Note: the PDK is modified. The flow below ran on IHP SG13G2 with a modified .lib file, in which the cells' delays, pin capacitances and power were randomly rescaled. The results are therefore not those of the original IHP SG13G2. The other PDK files (.lef, .gds, wire RC) are unchanged.

<file path="config.mk">
export PLATFORM = ihp-sg13g2
export DESIGN_NAME = fpga_ram_arbiter
export DESIGN_NICKNAME = d
export VERILOG_FILES = /design/src/rtl/fpga_ram_pkg.sv /design/src/rtl/fpga_ram_arb_pick.sv /design/src/rtl/fpga_ram_arbiter.sv
export SDC_FILE = /design/constraint.sdc
export NUM_CORES = 1
export LEC_CHECK = 0
export BUFFER_PORTS_ARGS = -buffer_cell sg13g2_buf_1
export CAP_MARGIN = 20
export CORE_MARGIN = 25
export CORE_UTILIZATION = 32
export CTS_CLUSTER_DIAMETER = 30
export DETAILED_ROUTE_END_ITERATION = 12
export GPL_ROUTABILITY_DRIVEN = 0
export LIB_FILES = /design/modified/sg13g2_stdcell_typ_1p20V_25C.lib
export PLACE_DENSITY_LB_ADDON = 0.25
export SLEW_MARGIN = 40
export SYNTH_ARGS = -nofsm -noshare
export SYNTH_HDL_FRONTEND = slang
export SYNTH_HIERARCHICAL = 1
export SYNTH_SLANG_ARGS = --single-unit
</file>
<file path="constraint.sdc">
create_clock -name HCLK -period 1.9 [get_ports HCLK]
set_clock_uncertainty 0.15 [all_clocks]
set_input_delay 0.285 -clock HCLK [delete_from_list [all_inputs] [get_ports HCLK]]
set_output_delay 0.285 -clock HCLK [all_outputs]
set_load 0.03 [all_outputs]
</file>
<file path="src/rtl/fpga_ram_pkg.sv">
// Shared types and constants for the two-port FPGA block RAM arbiter.
// State encoding, RAM data width and byte-lane count.
package fpga_ram_pkg;

  typedef enum logic [1:0] {
    ST_IDLE = 2'd0,
    ST_OWN0 = 2'd1,
    ST_OWN1 = 2'd2
  } arb_state_e;

  localparam int DW    = 32;
  localparam int NLANE = 4;

endpackage

</file>
<file path="src/rtl/fpga_ram_arb_pick.sv">
// Pure combinational 2-way picker: returns the winning requester index.
// With rr set, contention goes to the requester that did not win last.
module fpga_ram_arb_pick (
  input  logic req0,
  input  logic req1,
  input  logic last,
  input  logic rr,
  output logic win
);

  always_comb begin
    win = 1'b0;
    unique case (1'b1)
      req0 && req1: win = rr & ~last;
      req1 && !req0: win = 1'b1;
      default: win = 1'b0;
    endcase
  end

endmodule

</file>
<file path="src/rtl/fpga_ram_arbiter.sv">
// Two-requester arbiter for one single-port byte-writable block RAM.
// Define FPGA_RAM_ARB_RR_EN for round-robin contention; default is fixed.
module fpga_ram_arbiter
  import fpga_ram_pkg::*;
#(
  parameter int AW       = 16,
  parameter int MAX_HOLD = 16,
  parameter int CW       = 8
) (
  input  logic             HCLK,
  input  logic             HRESETn,
  input  logic             m0_req,
  input  logic             m0_lock,
  input  logic [NLANE-1:0] m0_we,
  input  logic [AW-3:0]    m0_addr,
  input  logic [DW-1:0]    m0_wdata,
  output logic             m0_gnt,
  output logic             m0_rvalid,
  output logic [DW-1:0]    m0_rdata,
  input  logic             m1_req,
  input  logic             m1_lock,
  input  logic [NLANE-1:0] m1_we,
  input  logic [AW-3:0]    m1_addr,
  input  logic [DW-1:0]    m1_wdata,
  output logic             m1_gnt,
  output logic             m1_rvalid,
  output logic [DW-1:0]    m1_rdata,
  output logic             ram_cs,
  output logic [NLANE-1:0] ram_wren,
  output logic [AW-3:0]    ram_addr,
  output logic [DW-1:0]    ram_wdata,
  input  logic [DW-1:0]    ram_rdata
);

  localparam logic [CW-1:0] HOLD_MAX = CW'(MAX_HOLD);

  arb_state_e    state_q, state_d;
  logic [CW-1:0] cnt_q, cnt_d;
  logic          rv0_q, rv0_d;
  logic          rv1_q, rv1_d;
  logic          last_w;
  logic          rr_w;
  logic          win;
  logic          own0, own1;
  logic          at_max;
  logic          frc0, frc1;

`ifdef FPGA_RAM_ARB_RR_EN
  logic last_q, last_d;

  assign rr_w   = 1'b1;
  assign last_w = last_q;

  always_comb begin
    last_d = last_q;
    if (m0_gnt) last_d = 1'b0;
    if (m1_gnt) last_d = 1'b1;
  end

  always_ff @(posedge HCLK or negedge HRESETn) begin
    if (!HRESETn) last_q <= 1'b1;
    else          last_q <= last_d;
  end
`else
  assign rr_w   = 1'b0;
  assign last_w = 1'b1;
`endif

  fpga_ram_arb_pick u_pick (
    .req0 (m0_req),
    .req1 (m1_req),
    .last (last_w),
    .rr   (rr_w),
    .win  (win)
  );

  // Dropping lock makes the owner state behave as IDLE this same cycle.
  assign own0   = (state_q == ST_OWN0) && m0_lock;
  assign own1   = (state_q == ST_OWN1) && m1_lock;
  assign at_max = cnt_q >= HOLD_MAX;
  assign frc0   = own1 && at_max && m0_req;
  assign frc1   = own0 && at_max && m1_req;

  always_ff @(posedge HCLK or negedge HRESETn) begin
    if (!HRESETn) begin
      state_q <= ST_IDLE;
      cnt_q   <= '0;
      rv0_q   <= 1'b0;
      rv1_q   <= 1'b0;
    end else begin
      state_q <= state_d;
      cnt_q   <= cnt_d;
      rv0_q   <= rv0_d;
      rv1_q   <= rv1_d;
    end
  end

  always_comb begin
    state_d = state_q;
    cnt_d   = cnt_q;
    rv0_d   = m0_gnt && (m0_we == '0);
    rv1_d   = m1_gnt && (m1_we == '0);
    if (m0_gnt) begin
      if (own0) begin
        cnt_d = at_max ? cnt_q : cnt_q + 1'b1;
      end else if (m0_lock) begin
        state_d = ST_OWN0;
        cnt_d   = CW'(1);
      end else begin
        state_d = ST_IDLE;
        cnt_d   = '0;
      end
    end else if (m1_gnt) begin
      if (own1) begin
        cnt_d = at_max ? cnt_q : cnt_q + 1'b1;
      end else if (m1_lock) begin
        state_d = ST_OWN1;
        cnt_d   = CW'(1);
      end else begin
        state_d = ST_IDLE;
        cnt_d   = '0;
      end
    end else if (!(own0 || own1)) begin
      state_d = ST_IDLE;
      cnt_d   = '0;
    end
  end

  always_comb begin
    m0_gnt    = 1'b0;
    m1_gnt    = 1'b0;
    ram_wren  = '0;
    ram_addr  = '0;
    ram_wdata = '0;
    unique case (1'b1)
      frc0: m0_gnt = 1'b1;
      frc1: m1_gnt = 1'b1;
      own0 && !frc1: m0_gnt = m0_req;
      own1 && !frc0: m1_gnt = m1_req;
      default: begin
        m0_gnt = m0_req & ~win;
        m1_gnt = m1_req & win;
      end
    endcase
    if (m0_gnt) begin
      ram_wren  = m0_we;
      ram_addr  = m0_addr;
      ram_wdata = m0_wdata;
    end else if (m1_gnt) begin
      ram_wren  = m1_we;
      ram_addr  = m1_addr;
      ram_wdata = m1_wdata;
    end
    ram_cs = m0_gnt | m1_gnt;
  end

  assign m0_rvalid = rv0_q;
  assign m1_rvalid = rv1_q;
  assign m0_rdata  = ram_rdata;
  assign m1_rdata  = ram_rdata;

endmodule

</file>
<file path="ihp-sg13g2_excerpts/config.mk">
# Some lines of ihp-sg13g2/config.mk
# The design's config.mk overrides what is set with ?=.
export DONT_USE_CELLS += \
sg13g2_lgcp_1 \
sg13g2_sighold \
sg13g2_slgcp_1 \
sg13g2_dfrbp_2
export MIN_ROUTING_LAYER    ?= Metal2
export MAX_ROUTING_LAYER    ?= Metal5
</file>
<file path="ihp-sg13g2_excerpts/tech.lef">
# Some lines of ihp-sg13g2/lef/sg13g2_tech.lef
LAYER Metal2
  TYPE ROUTING ;
  DIRECTION VERTICAL ;
  PITCH 0.48 ;
  WIDTH 0.20 ;
END Metal2
LAYER Metal3
  TYPE ROUTING ;
  DIRECTION HORIZONTAL ;
  PITCH 0.42 ;
  WIDTH 0.20 ;
END Metal3
LAYER Metal4
  TYPE ROUTING ;
  DIRECTION VERTICAL ;
  PITCH 0.48 ;
  WIDTH 0.20 ;
END Metal4
LAYER Metal5
  TYPE ROUTING ;
  DIRECTION HORIZONTAL ;
  PITCH 0.42 ;
  WIDTH 0.20 ;
END Metal5
# Some lines of ihp-sg13g2/lef/sg13g2_stdcell.lef
SITE CoreSite
  CLASS CORE ;
  SIZE 0.48 BY 3.78 ;
END CoreSite
</file>
<file path="ihp-sg13g2_excerpts/setRC.tcl">
# Some lines of ihp-sg13g2/setRC.tcl
# Resistance in kohm and capacitance in pF, per um of wire. Final timing uses extracted values instead.
set_layer_rc -layer Metal2 -resistance 2.53519E-03 -capacitance 1.69121E-04
set_layer_rc -layer Metal3 -resistance 1.54329E-03 -capacitance 1.82832E-04
set_layer_rc -layer Metal4 -resistance 6.31424E-04 -capacitance 1.66454E-04
set_layer_rc -layer Metal5 -resistance 6.84051E-04 -capacitance 8.57431E-05
set_wire_rc -signal -resistance 2.07259E-03 -capacitance 1.73072E-04
set_wire_rc -clock -resistance 2.48603E-03 -capacitance 1.44812E-04
</file>
<file path="ihp-sg13g2_excerpts/modified/cells.lib">
/* modified .lib (not the original values) */
/* Excerpt of the modified library that the flow read. It holds, for a selection of cell families,
   the type with the most instances after synthesis. It also covers part of the worst setup path
   after layout. Delay tables are given for some arcs of that path, cut to the rows and columns near
   its slews and loads. Of an arc's conditions, only those that set its delay on the path are kept.
   The other tables are samples, cut to their first index points. Everything else is left out. */
/* /design/modified/sg13g2_stdcell_typ_1p20V_25C.lib (modified) */
library (sg13g2_stdcell_typ_1p20V_25C) {
  delay_model : table_lookup;
  capacitive_load_unit (1,pf);
  leakage_power_unit : "1pW";
  time_unit : "1ns";
  voltage_unit : "1V";
  input_threshold_pct_fall : 50;
  input_threshold_pct_rise : 50;
  nom_voltage : 1.2;
  output_threshold_pct_fall : 50;
  output_threshold_pct_rise : 50;
  slew_lower_threshold_pct_fall : 20;
  slew_lower_threshold_pct_rise : 20;
  slew_upper_threshold_pct_fall : 80;
  slew_upper_threshold_pct_rise : 80;
  power_lut_template (POWER_7x7ds1) {
    variable_1 : input_transition_time;
    variable_2 : total_output_net_capacitance;
  }
  lu_table_template (TIMING_DELAY_7x7ds1) {
    variable_1 : input_net_transition;
    variable_2 : total_output_net_capacitance;
  }
  power_lut_template (passive_POWER_7x1ds1) {
    variable_1 : input_transition_time;
  }
  cell (sg13g2_a21o_1) {
    area : 12.7008;
    cell_leakage_power : 299.179;
    pin (X) {
      direction : "output";
      function : "((A1*A2)+B1)";
      internal_power () {
        related_pin : "B1";
        rise_power (POWER_7x7ds1) {
          index_1 ("0.0186, 0.0966");
          index_2 ("0.001, 0.0234, 0.039");
          values ( \
            "0.00896615, 0.00956315, 0.0095652", \
            "0.00845539, 0.00896205, 0.00915442" \
          );
        }
      }
    }
    pin (A1) {
      direction : "input";
      capacitance : 0.00298934;
      rise_capacitance : 0.00298098;
      fall_capacitance : 0.00299771;
    }
    pin (A2) {
      direction : "input";
      capacitance : 0.00308807;
      rise_capacitance : 0.00313653;
      fall_capacitance : 0.00303961;
    }
    pin (B1) {
      direction : "input";
      capacitance : 0.00289479;
      rise_capacitance : 0.00296556;
      fall_capacitance : 0.00282404;
    }
  }
  cell (sg13g2_a21o_2) {
    area : 14.5152;
    pin (X) {
      direction : "output";
      function : "((A1*A2)+B1)";
      timing () {
        related_pin : "B1";
        timing_sense : positive_unate;
        timing_type : combinational;
        when : "(A1 * !A2)";
        cell_fall (TIMING_DELAY_7x7ds1) {
          index_1 ("0.0186, 0.0966");
          index_2 ("0.001, 0.0468, 0.078");
          values ( \
            "0.18403, 0.306848, 0.366512", \
            "0.238406, 0.36175, 0.421786" \
          );
        }
      }
    }
    pin (A1) {
      direction : "input";
      capacitance : 0.0031886;
      rise_capacitance : 0.0031511;
      fall_capacitance : 0.00322611;
    }
    pin (A2) {
      direction : "input";
      capacitance : 0.00318162;
      rise_capacitance : 0.0032114;
      fall_capacitance : 0.00315184;
    }
    pin (B1) {
      direction : "input";
      capacitance : 0.00302338;
      rise_capacitance : 0.0030748;
      fall_capacitance : 0.00297197;
    }
  }
  cell (sg13g2_and2_1) {
    area : 9.072;
    cell_leakage_power : 214.672;
    pin (X) {
      direction : "output";
      function : "(A*B)";
      timing () {
        related_pin : "B";
        timing_sense : positive_unate;
        timing_type : combinational;
        cell_fall (TIMING_DELAY_7x7ds1) {
          index_1 ("0.0186, 0.0966");
          index_2 ("0.001, 0.0234");
          values ( \
            "0.0841794, 0.161612", \
            "0.133391, 0.212373" \
          );
        }
      }
      internal_power () {
        related_pin : "B";
        rise_power (POWER_7x7ds1) {
          index_1 ("0.0186, 0.0966, 0.174");
          index_2 ("0.001, 0.0234");
          values ( \
            "0.0133498, 0.0140373", \
            "0.0129286, 0.0135441", \
            "0.0128518, 0.0133649" \
          );
        }
      }
    }
    pin (A) {
      direction : "input";
      capacitance : 0.00249171;
      rise_capacitance : 0.00249348;
      fall_capacitance : 0.00248993;
    }
    pin (B) {
      direction : "input";
      capacitance : 0.0024854;
      rise_capacitance : 0.00253771;
      fall_capacitance : 0.00243309;
    }
  }
  cell (sg13g2_buf_1) {
    area : 7.2576;
    cell_leakage_power : 221.737;
    pin (X) {
      direction : "output";
      function : "A";
      timing () {
        related_pin : "A";
        timing_sense : positive_unate;
        timing_type : combinational;
        cell_fall (TIMING_DELAY_7x7ds1) {
          index_1 ("0.0186, 0.0966, 0.174");
          index_2 ("0.001, 0.0234");
          values ( \
            "0.0563872, 0.115443", \
            "0.091465, 0.152086", \
            "0.1128, 0.174906" \
          );
        }
      }
    }
    pin (A) {
      direction : "input";
      capacitance : 0.00190125;
      rise_capacitance : 0.00192589;
      fall_capacitance : 0.0018766;
    }
  }
  cell (sg13g2_dfrbpq_1) {
    area : 48.9888;
    cell_leakage_power : 1087.4;
    pin (Q) {
      direction : "output";
      function : "IQ";
    }
    pin (CLK) {
      direction : "input";
      capacitance : 0.00310204;
      rise_capacitance : 0.00332567;
      fall_capacitance : 0.00284114;
      internal_power () {
        rise_power (passive_POWER_7x1ds1) {
          index_1 ("0.0186, 0.0966, 0.174");
          values ( \
            "0.0204366, 0.0197219, 0.0197708" \
          );
        }
      }
    }
    pin (D) {
      direction : "input";
      capacitance : 0.00158997;
      rise_capacitance : 0.00157867;
      fall_capacitance : 0.00160129;
    }
    pin (RESET_B) {
      direction : "input";
      capacitance : 0.00569706;
      rise_capacitance : 0.00570818;
      fall_capacitance : 0.00568779;
    }
    ff (IQ,IQN) {
      clear : "RESET_B'";
      clocked_on : "CLK";
      next_state : "D";
    }
  }
  cell (sg13g2_dfrbpq_2) {
    area : 50.8032;
    pin (Q) {
      direction : "output";
      function : "IQ";
      timing () {
        related_pin : "CLK";
        timing_sense : non_unate;
        timing_type : rising_edge;
        cell_fall (TIMING_DELAY_7x7ds1) {
          index_1 ("0.0186, 0.0966");
          index_2 ("0.001, 0.0468, 0.078");
          values ( \
            "0.150116, 0.206252, 0.237805", \
            "0.183936, 0.240007, 0.271594" \
          );
        }
      }
    }
    pin (CLK) {
      direction : "input";
      capacitance : 0.00311255;
      rise_capacitance : 0.00333656;
      fall_capacitance : 0.0028512;
    }
    pin (D) {
      direction : "input";
      capacitance : 0.00159407;
      rise_capacitance : 0.00158293;
      fall_capacitance : 0.00160523;
    }
    pin (RESET_B) {
      direction : "input";
      capacitance : 0.00574641;
      rise_capacitance : 0.00575801;
      fall_capacitance : 0.00573674;
    }
    ff (IQ,IQN) {
      clear : "RESET_B'";
      clocked_on : "CLK";
      next_state : "D";
    }
  }
  cell (sg13g2_inv_1) {
    area : 5.4432;
    cell_leakage_power : 125.376;
    pin (Y) {
      direction : "output";
      function : "!(A)";
      timing () {
        related_pin : "A";
        timing_sense : negative_unate;
        timing_type : combinational;
        cell_rise (TIMING_DELAY_7x7ds1) {
          index_1 ("0.0186, 0.0966");
          index_2 ("0.001, 0.0234, 0.039");
          values ( \
            "0.0205647, 0.0848969, 0.128137", \
            "0.0398334, 0.127379, 0.172342" \
          );
        }
      }
    }
    pin (A) {
      direction : "input";
      capacitance : 0.00255203;
      rise_capacitance : 0.00259809;
      fall_capacitance : 0.00250598;
    }
  }
  cell (sg13g2_mux2_2) {
    area : 19.9584;
    cell_leakage_power : 652.606;
    pin (X) {
      direction : "output";
      function : "(!S*A0)+(S*A1)";
      timing () {
        related_pin : "A0";
        timing_sense : positive_unate;
        timing_type : combinational;
        cell_rise (TIMING_DELAY_7x7ds1) {
          index_1 ("0.0186, 0.0966, 0.174");
          index_2 ("0.001, 0.0468, 0.078");
          values ( \
            "0.0909115, 0.16944, 0.214094", \
            "0.128966, 0.207946, 0.252526", \
            "0.156612, 0.23725, 0.281816" \
          );
        }
      }
    }
    pin (A0) {
      direction : "input";
      capacitance : 0.00257803;
      rise_capacitance : 0.00261474;
      fall_capacitance : 0.00254132;
    }
    pin (A1) {
      direction : "input";
      capacitance : 0.002674;
      rise_capacitance : 0.00271084;
      fall_capacitance : 0.00263716;
    }
    pin (S) {
      direction : "input";
      capacitance : 0.00468923;
      rise_capacitance : 0.0047324;
      fall_capacitance : 0.00464605;
    }
  }
  cell (sg13g2_nand3b_1) {
    area : 12.7008;
    cell_leakage_power : 252.905;
    pin (Y) {
      direction : "output";
      function : "!(!A_N*B*C)";
      timing () {
        related_pin : "A_N";
        timing_sense : positive_unate;
        timing_type : combinational;
        cell_rise (TIMING_DELAY_7x7ds1) {
          index_1 ("0.0186, 0.0966, 0.174");
          index_2 ("0.001, 0.0234");
          values ( \
            "0.0768711, 0.1673", \
            "0.123686, 0.215001", \
            "0.153416, 0.24535" \
          );
        }
      }
    }
    pin (A_N) {
      direction : "input";
      capacitance : 0.00186695;
      rise_capacitance : 0.00189212;
      fall_capacitance : 0.00184178;
    }
    pin (B) {
      direction : "input";
      capacitance : 0.0024974;
      rise_capacitance : 0.00258618;
      fall_capacitance : 0.0024086;
    }
    pin (C) {
      direction : "input";
      capacitance : 0.00251147;
      rise_capacitance : 0.00261337;
      fall_capacitance : 0.00240957;
    }
  }
  cell (sg13g2_nor2_1) {
    area : 7.2576;
    cell_leakage_power : 182.432;
    pin (Y) {
      direction : "output";
      function : "!(A+B)";
    }
    pin (A) {
      direction : "input";
      capacitance : 0.00328393;
      rise_capacitance : 0.00325315;
      fall_capacitance : 0.00331471;
    }
    pin (B) {
      direction : "input";
      capacitance : 0.00315258;
      rise_capacitance : 0.00323219;
      fall_capacitance : 0.00307297;
    }
  }
  cell (sg13g2_nor3_2) {
    area : 16.3296;
    pin (Y) {
      direction : "output";
      function : "!(A+B+C)";
      timing () {
        related_pin : "C";
        timing_sense : negative_unate;
        timing_type : combinational;
        cell_fall (TIMING_DELAY_7x7ds1) {
          index_1 ("0.0186, 0.0966, 0.174");
          index_2 ("0.001, 0.0468");
          values ( \
            "0.0341886, 0.117061", \
            "0.0676892, 0.189479", \
            "0.0848493, 0.243667" \
          );
        }
      }
    }
    pin (A) {
      direction : "input";
      capacitance : 0.00622047;
      rise_capacitance : 0.00614942;
      fall_capacitance : 0.00629151;
    }
    pin (B) {
      direction : "input";
      capacitance : 0.00621194;
      rise_capacitance : 0.00621016;
      fall_capacitance : 0.00621372;
    }
    pin (C) {
      direction : "input";
      capacitance : 0.0060176;
      rise_capacitance : 0.0062026;
      fall_capacitance : 0.00583258;
    }
  }
  cell (sg13g2_o21ai_1) {
    area : 9.072;
    cell_leakage_power : 134.238;
    pin (Y) {
      direction : "output";
      function : "!((A1+A2)*B1)";
      timing () {
        related_pin : "A1";
        timing_sense : negative_unate;
        timing_type : combinational;
        cell_rise (TIMING_DELAY_7x7ds1) {
          index_1 ("0.0186, 0.0966");
          index_2 ("0.001, 0.0234, 0.039");
          values ( \
            "0.0882308, 0.295188, 0.436899", \
            "0.12586, 0.337962, 0.480047" \
          );
        }
      }
    }
    pin (A1) {
      direction : "input";
      capacitance : 0.00380985;
      rise_capacitance : 0.00391452;
      fall_capacitance : 0.00370518;
    }
    pin (A2) {
      direction : "input";
      capacitance : 0.00377488;
      rise_capacitance : 0.00398612;
      fall_capacitance : 0.00356364;
    }
    pin (B1) {
      direction : "input";
      capacitance : 0.00362688;
      rise_capacitance : 0.00372857;
      fall_capacitance : 0.00352519;
    }
  }
  cell (sg13g2_or4_2) {
    area : 16.3296;
    cell_leakage_power : 336.768;
    pin (X) {
      direction : "output";
      function : "(A+B+C+D)";
      timing () {
        related_pin : "D";
        timing_sense : positive_unate;
        timing_type : combinational;
        cell_fall (TIMING_DELAY_7x7ds1) {
          index_1 ("0.0186, 0.0966");
          index_2 ("0.001, 0.0468");
          values ( \
            "0.23913, 0.37402", \
            "0.272266, 0.40683" \
          );
        }
      }
    }
    pin (A) {
      direction : "input";
      capacitance : 0.00279903;
      rise_capacitance : 0.00281067;
      fall_capacitance : 0.00278738;
    }
    pin (B) {
      direction : "input";
      capacitance : 0.00271969;
      rise_capacitance : 0.00275469;
      fall_capacitance : 0.00268469;
    }
    pin (C) {
      direction : "input";
      capacitance : 0.00268522;
      rise_capacitance : 0.00273832;
      fall_capacitance : 0.00263211;
    }
    pin (D) {
      direction : "input";
      capacitance : 0.00259209;
      rise_capacitance : 0.00270668;
      fall_capacitance : 0.0024775;
    }
  }
  cell (sg13g2_tiehi) {
    area : 7.2576;
    cell_leakage_power : 65.034;
    pin (L_HI) {
      direction : "output";
      function : "1";
    }
  }
  cell (sg13g2_xnor2_1) {
    area : 14.5152;
    cell_leakage_power : 313.575;
    pin (Y) {
      direction : "output";
      function : "!(A^B)";
      timing () {
        related_pin : "A";
        timing_sense : non_unate;
        timing_type : combinational;
        cell_rise (TIMING_DELAY_7x7ds1) {
          index_1 ("0.0186, 0.0966");
          index_2 ("0.001, 0.0234, 0.039");
          values ( \
            "0.0511323, 0.17523, 0.259766", \
            "0.0770215, 0.205468, 0.290346" \
          );
        }
      }
    }
    pin (A) {
      direction : "input";
      capacitance : 0.00652128;
      rise_capacitance : 0.00655978;
      fall_capacitance : 0.00648278;
    }
    pin (B) {
      direction : "input";
      capacitance : 0.00590244;
      rise_capacitance : 0.00592715;
      fall_capacitance : 0.00587773;
    }
  }
}
</file>
Results with the modified .lib:
* Use of the excerpt's cells after synthesis
Cells by type:
- buf_1 | number 64, area of all instances 464.5 sq um
- and2_1 | number 54, area of all instances 489.9 sq um
- a21o_1 | number 50, area of all instances 635.0 sq um
- dfrbpq_1 | number 12, area of all instances 587.9 sq um
- nor2_1 | number 7, area of all instances 50.8 sq um
- inv_1 | number 5, area of all instances 27.2 sq um
- xnor2_1 | number 4, area of all instances 58.1 sq um
- nand3b_1 | number 4, area of all instances 50.8 sq um
- mux2_2 | number 1, area of all instances 20.0 sq um
- nor3_2 | number 1, area of all instances 16.3 sq um
- or4_2 | number 1, area of all instances 16.3 sq um
- o21ai_1 | number 1, area of all instances 9.1 sq um
- tiehi | number 1, area of all instances 7.3 sq um
- other types (18) | number 48, area of all instances 760.2 sq um
- all cells | number 253, area of all instances 3193.3 sq um

* Cell delays on the worst setup path of the routed design
Extracted parasitics: loads include the wires, and delays are computed at the effective capacitance, not at the whole load.
Start of the path: path type register to output, launch clock arrival 0.1823 ns
Arc by arc:
- dfrbpq_2 | arc CLK -> Q, edges rise -> fall, input wire delay 0.0000 ns, input slew 0.0472 ns, fanout 2, output load 0.0097 pF, arc delay 0.1732 ns
- buf_1 | arc A -> X, edges fall -> fall, input wire delay 0.0001 ns, input slew 0.0258 ns, fanout 2, output load 0.0059 pF, arc delay 0.0727 ns
- or4_2 | arc D -> X, edges fall -> fall, input wire delay 0.0000 ns, input slew 0.0298 ns, fanout 2, output load 0.0121 pF, arc delay 0.2766 ns
- o21ai_1 | arc A1 -> Y, edges fall -> rise, input wire delay 0.0002 ns, input slew 0.0839 ns, fanout 1, output load 0.0071 pF, arc delay 0.1775 ns
- nor3_2 | arc C -> Y, edges rise -> fall, input wire delay 0.0001 ns, input slew 0.1412 ns, fanout 2, output load 0.0070 pF, arc delay 0.0963 ns
- buf_1 | arc A -> X, edges fall -> fall, input wire delay 0.0001 ns, input slew 0.0719 ns, fanout 1, output load 0.0079 pF, arc delay 0.0989 ns
- buf_8 | arc A -> X, edges fall -> fall, input wire delay 0.0000 ns, input slew 0.0372 ns, fanout 7, output load 0.0682 pF, arc delay 0.1020 ns
- buf_8 | arc A -> X, edges fall -> fall, input wire delay 0.0007 ns, input slew 0.0429 ns, fanout 4, output load 0.0141 pF, arc delay 0.0848 ns
- and2_1 | arc B -> X, edges fall -> fall, input wire delay 0.0001 ns, input slew 0.0231 ns, fanout 1, output load 0.0084 pF, arc delay 0.1127 ns
- a21o_2 | arc B1 -> X, edges fall -> fall, input wire delay 0.0001 ns, input slew 0.0492 ns, fanout 1, output load 0.0103 pF, arc delay 0.2302 ns
- buf_8 | arc A -> X, edges fall -> fall, input wire delay 0.0002 ns, input slew 0.0644 ns, fanout 1, output load 0.0334 pF, arc delay 0.1030 ns
At the end point: arrival time 1.7123 ns, required time 1.4650 ns, setup slack -0.2473 ns

Results with the modified .lib:
==> out/qor.yml <==
cells_and_area:
  multi_input_area_um2: 1787
  n_fill_cell: 538
  seq_area_um2: 593.3
  most-common-layout-cells: "buf_1, buf_8, and2_1"
  layout.nets: 534
  antenna_cells: 0
  final_common_cell: "buf_1"
  postLayoutCoreUtil_pct: 55.26
  drive_above_1_share_pct: 36.55
  synthToLayoutAreaGrowth_pct: 68.98
setup_path:
  cp-end-kind: "primary output"
  cp_max_fo: 7
  required_ns: 1.46
  path_class: "register to primary output"
  arrival_ns: 1.71
  start_kind: "register"
  worst-r2r-cell-count: 9
die:
  die_area_um2: 22470
  row_count: 26
  die_x_um: 149.9
  initial_core_util_pct: 32.70
  coreArea_um2: 9765
  boundaryPins: 257
  die_y_um: 149.9
  num_tap_cells: 0
yosys:
  netlist-cell-type-count: 31
  synth-seq-cells: 12
  syn_inst: 253
  ys_warn_count: 4
  syn_avg_cell_area_um2: 12.62
  synth_fp_nets: 391
  netlist_area_um2: 3193
  synth_seq_area_share_pct: 18.41
route:
  viasPerCell: 5.086
  postRouteAntennaNets: 0
  vias: 2004
  wl_per_cell_um: 29.95
  postRouteWirelength_mm: 11.80
  drc: 0
  drt_iter0_drc: 98
  dr.pass1.iters: 4
global_route:
  grt_pass1_vias: 2084
  antenna_found_initial: 0
  grt_pass1_wl_mm: 15.80
  track_usage_pct: 6.513
  gr-total-overflow: 0
  grt_max_degree: 9
timing:
  fin_ws_ns: -0.2473
  fmax_mhz: 465.7
  fanout_violations: 0
  timing.final.crit_period_ns: 2.147
  fin_crit_sh_pct: 113.0
  rsz0062_at_grt: "yes"
  finalHoldViolations: 0
  max_slew_margin_pct: 88.51
  slew_viol_final: 0
  setup_violations: 51
  tightest_slew_ns: 0.2881
placed_design:
  numPortBuffers: 160
  hpwl_mm: 9.602
status:
  failed_checks: "negative setup slack"
  status: "finished with violations"
min_path:
  min_path_cells: 2
  hp-class: "register to register"
clocking:
  cts_buffers: 3
  clkSinkCount: 12
  clk_latency_ns: 0.18
  cts-root-buf: "buf_4"
  path_clk_slew_ns: 0.05
  cts-htree-levels: 1
  cts_tree: "built"
  clock_path_buffers: 2
  hold_buffers: 0
flow_run:
  drv_cap: 0
pwr:
  p_total_mw: 1.834
  vdd_ir_drop_max_mv: 3.559
  power_leakage_nw: 476.3
  power_density_nw_per_um2: 339.8
-- cells by family after synthesis --
family	share of synthesized area (%)
DFF	18.41
buffers and inverters	28.24
xor gates and xnor gates	1.818
AOI/OAI and AO/OA	22.33
muxes	0.6250
and+or+nand+nor	28.13
other	0.4545
-- synthesized netlist by cell type, drive strengths merged --
library cell,n,area share (%)
buf,78,27
and2,54,15
a21o,50,20
dfrbpq,12,18
nor2,8,1.9
a21oi,6,1.7
inv,5,0.85
nor3,5,1.6
nor4,5,2.4
nand3,4,1.1
nand3b,4,1.6
xnor2,4,1.8
nand2,3,0.80
nand2b,3,0.85
nor2b,3,0.85
a221oi,1,0.45
and3,1,0.40
mux2,1,0.63
nand4,1,0.34
o21ai,1,0.28
or2,1,0.34
or4,1,0.51
tiehi,1,0.23
tielo,1,0.23
-- flip-flops by register name, indices dropped and copies added (netlist names) --
signal     cells
m1_rvalid      1
m0_rvalid      1
cnt_q          8
state_q        2
-- layer usage --
metal / part of all wire, % / vias up / routed length, µm / GRT usage (%)
Metal5: 0 / - / 0 / 0
Metal2: 52 / 898 / 6137 / 15.63
Metal1: - / 1064 / - / -
Metal3: 47 / 42 / 5516 / 10.80
Metal4: 1.3 / 0 / 148 / 0.1459
-- worst max-delay path, cell delays in order, from the launching register on --
cell	delay (ns)
dfrbpq_2	0.17
buf_1	0.07
or4_2	0.28
o21ai_1	0.18
nor3_2	0.10
buf_1	0.10
buf_8	0.10
buf_8	0.08
and2_1	0.11
a21o_2	0.23
buf_8	0.10
-- report_power, final --
group          total [mW]  switching, mW  internal (mW)
sequential          0.668        0.00657          0.661
clock               0.131         0.0518         0.0784
combinational        1.04          0.334          0.702
total                1.83          0.392           1.44
-- area by class of cell --
| cell class | instances | share of cell area (%) |
|---|---|---|
| repair buffers | 216 | 54.30 |
| inverters | 5 | 0.5044 |
| flip-flops and latches | 12 | 11.00 |
| clock buffers | 3 | 0.8070 |
| tie cells | 2 | 0.2690 |
| multi-input cells | 156 | 33.12 |
-- worst paths after layout --
| check | start | to | slack [ns] |
|---|---|---|---|
| max | cnt_q[7] | ram_wdata[15] | -0.25 |
| min | cnt_q[2] | cnt_q[2] | 0.17 |
| max reg2reg | cnt_q[5] | cnt_q[2] | 0.14 |
| min reg2reg | cnt_q[2] | cnt_q[2] | 0.17 |
| max in group asynchronous | HRESETn | cnt_q[4] | 1.06 |
| min in group asynchronous | HRESETn | cnt_q[3] | 0.23 |
-- stage by stage --
step / hold slack [ns] / cells / setup slack (ns) / TNS [ns] / area (µm²)
final: 0.1681 / 394 / -0.2473 / -10.86 / 5396
after floorplan: 0.1428 / 253 / -0.01569 / -0.1098 / 3290
after global routing: 0.1884 / 394 / -0.3895 / -17.25 / 5396
after detailed placement: 0.1623 / 383 / -0.2667 / -11.06 / 3952
after CTS: 0.1777 / 389 / -0.2553 / -11.06 / 4745
after global placement: 0.1623 / 383 / -0.2114 / -8.339 / 3952
-- repair_timing --
action | CTS | global route
setup buffers | 3 | 6
gates resized for setup | 150 | 62
pin swaps | 8 | 23
hold endpoints to repair | 0 | 0
endpoints found under the setup margin | 53 | 55
No activity file was read; power rests on OpenSTA's default activity.
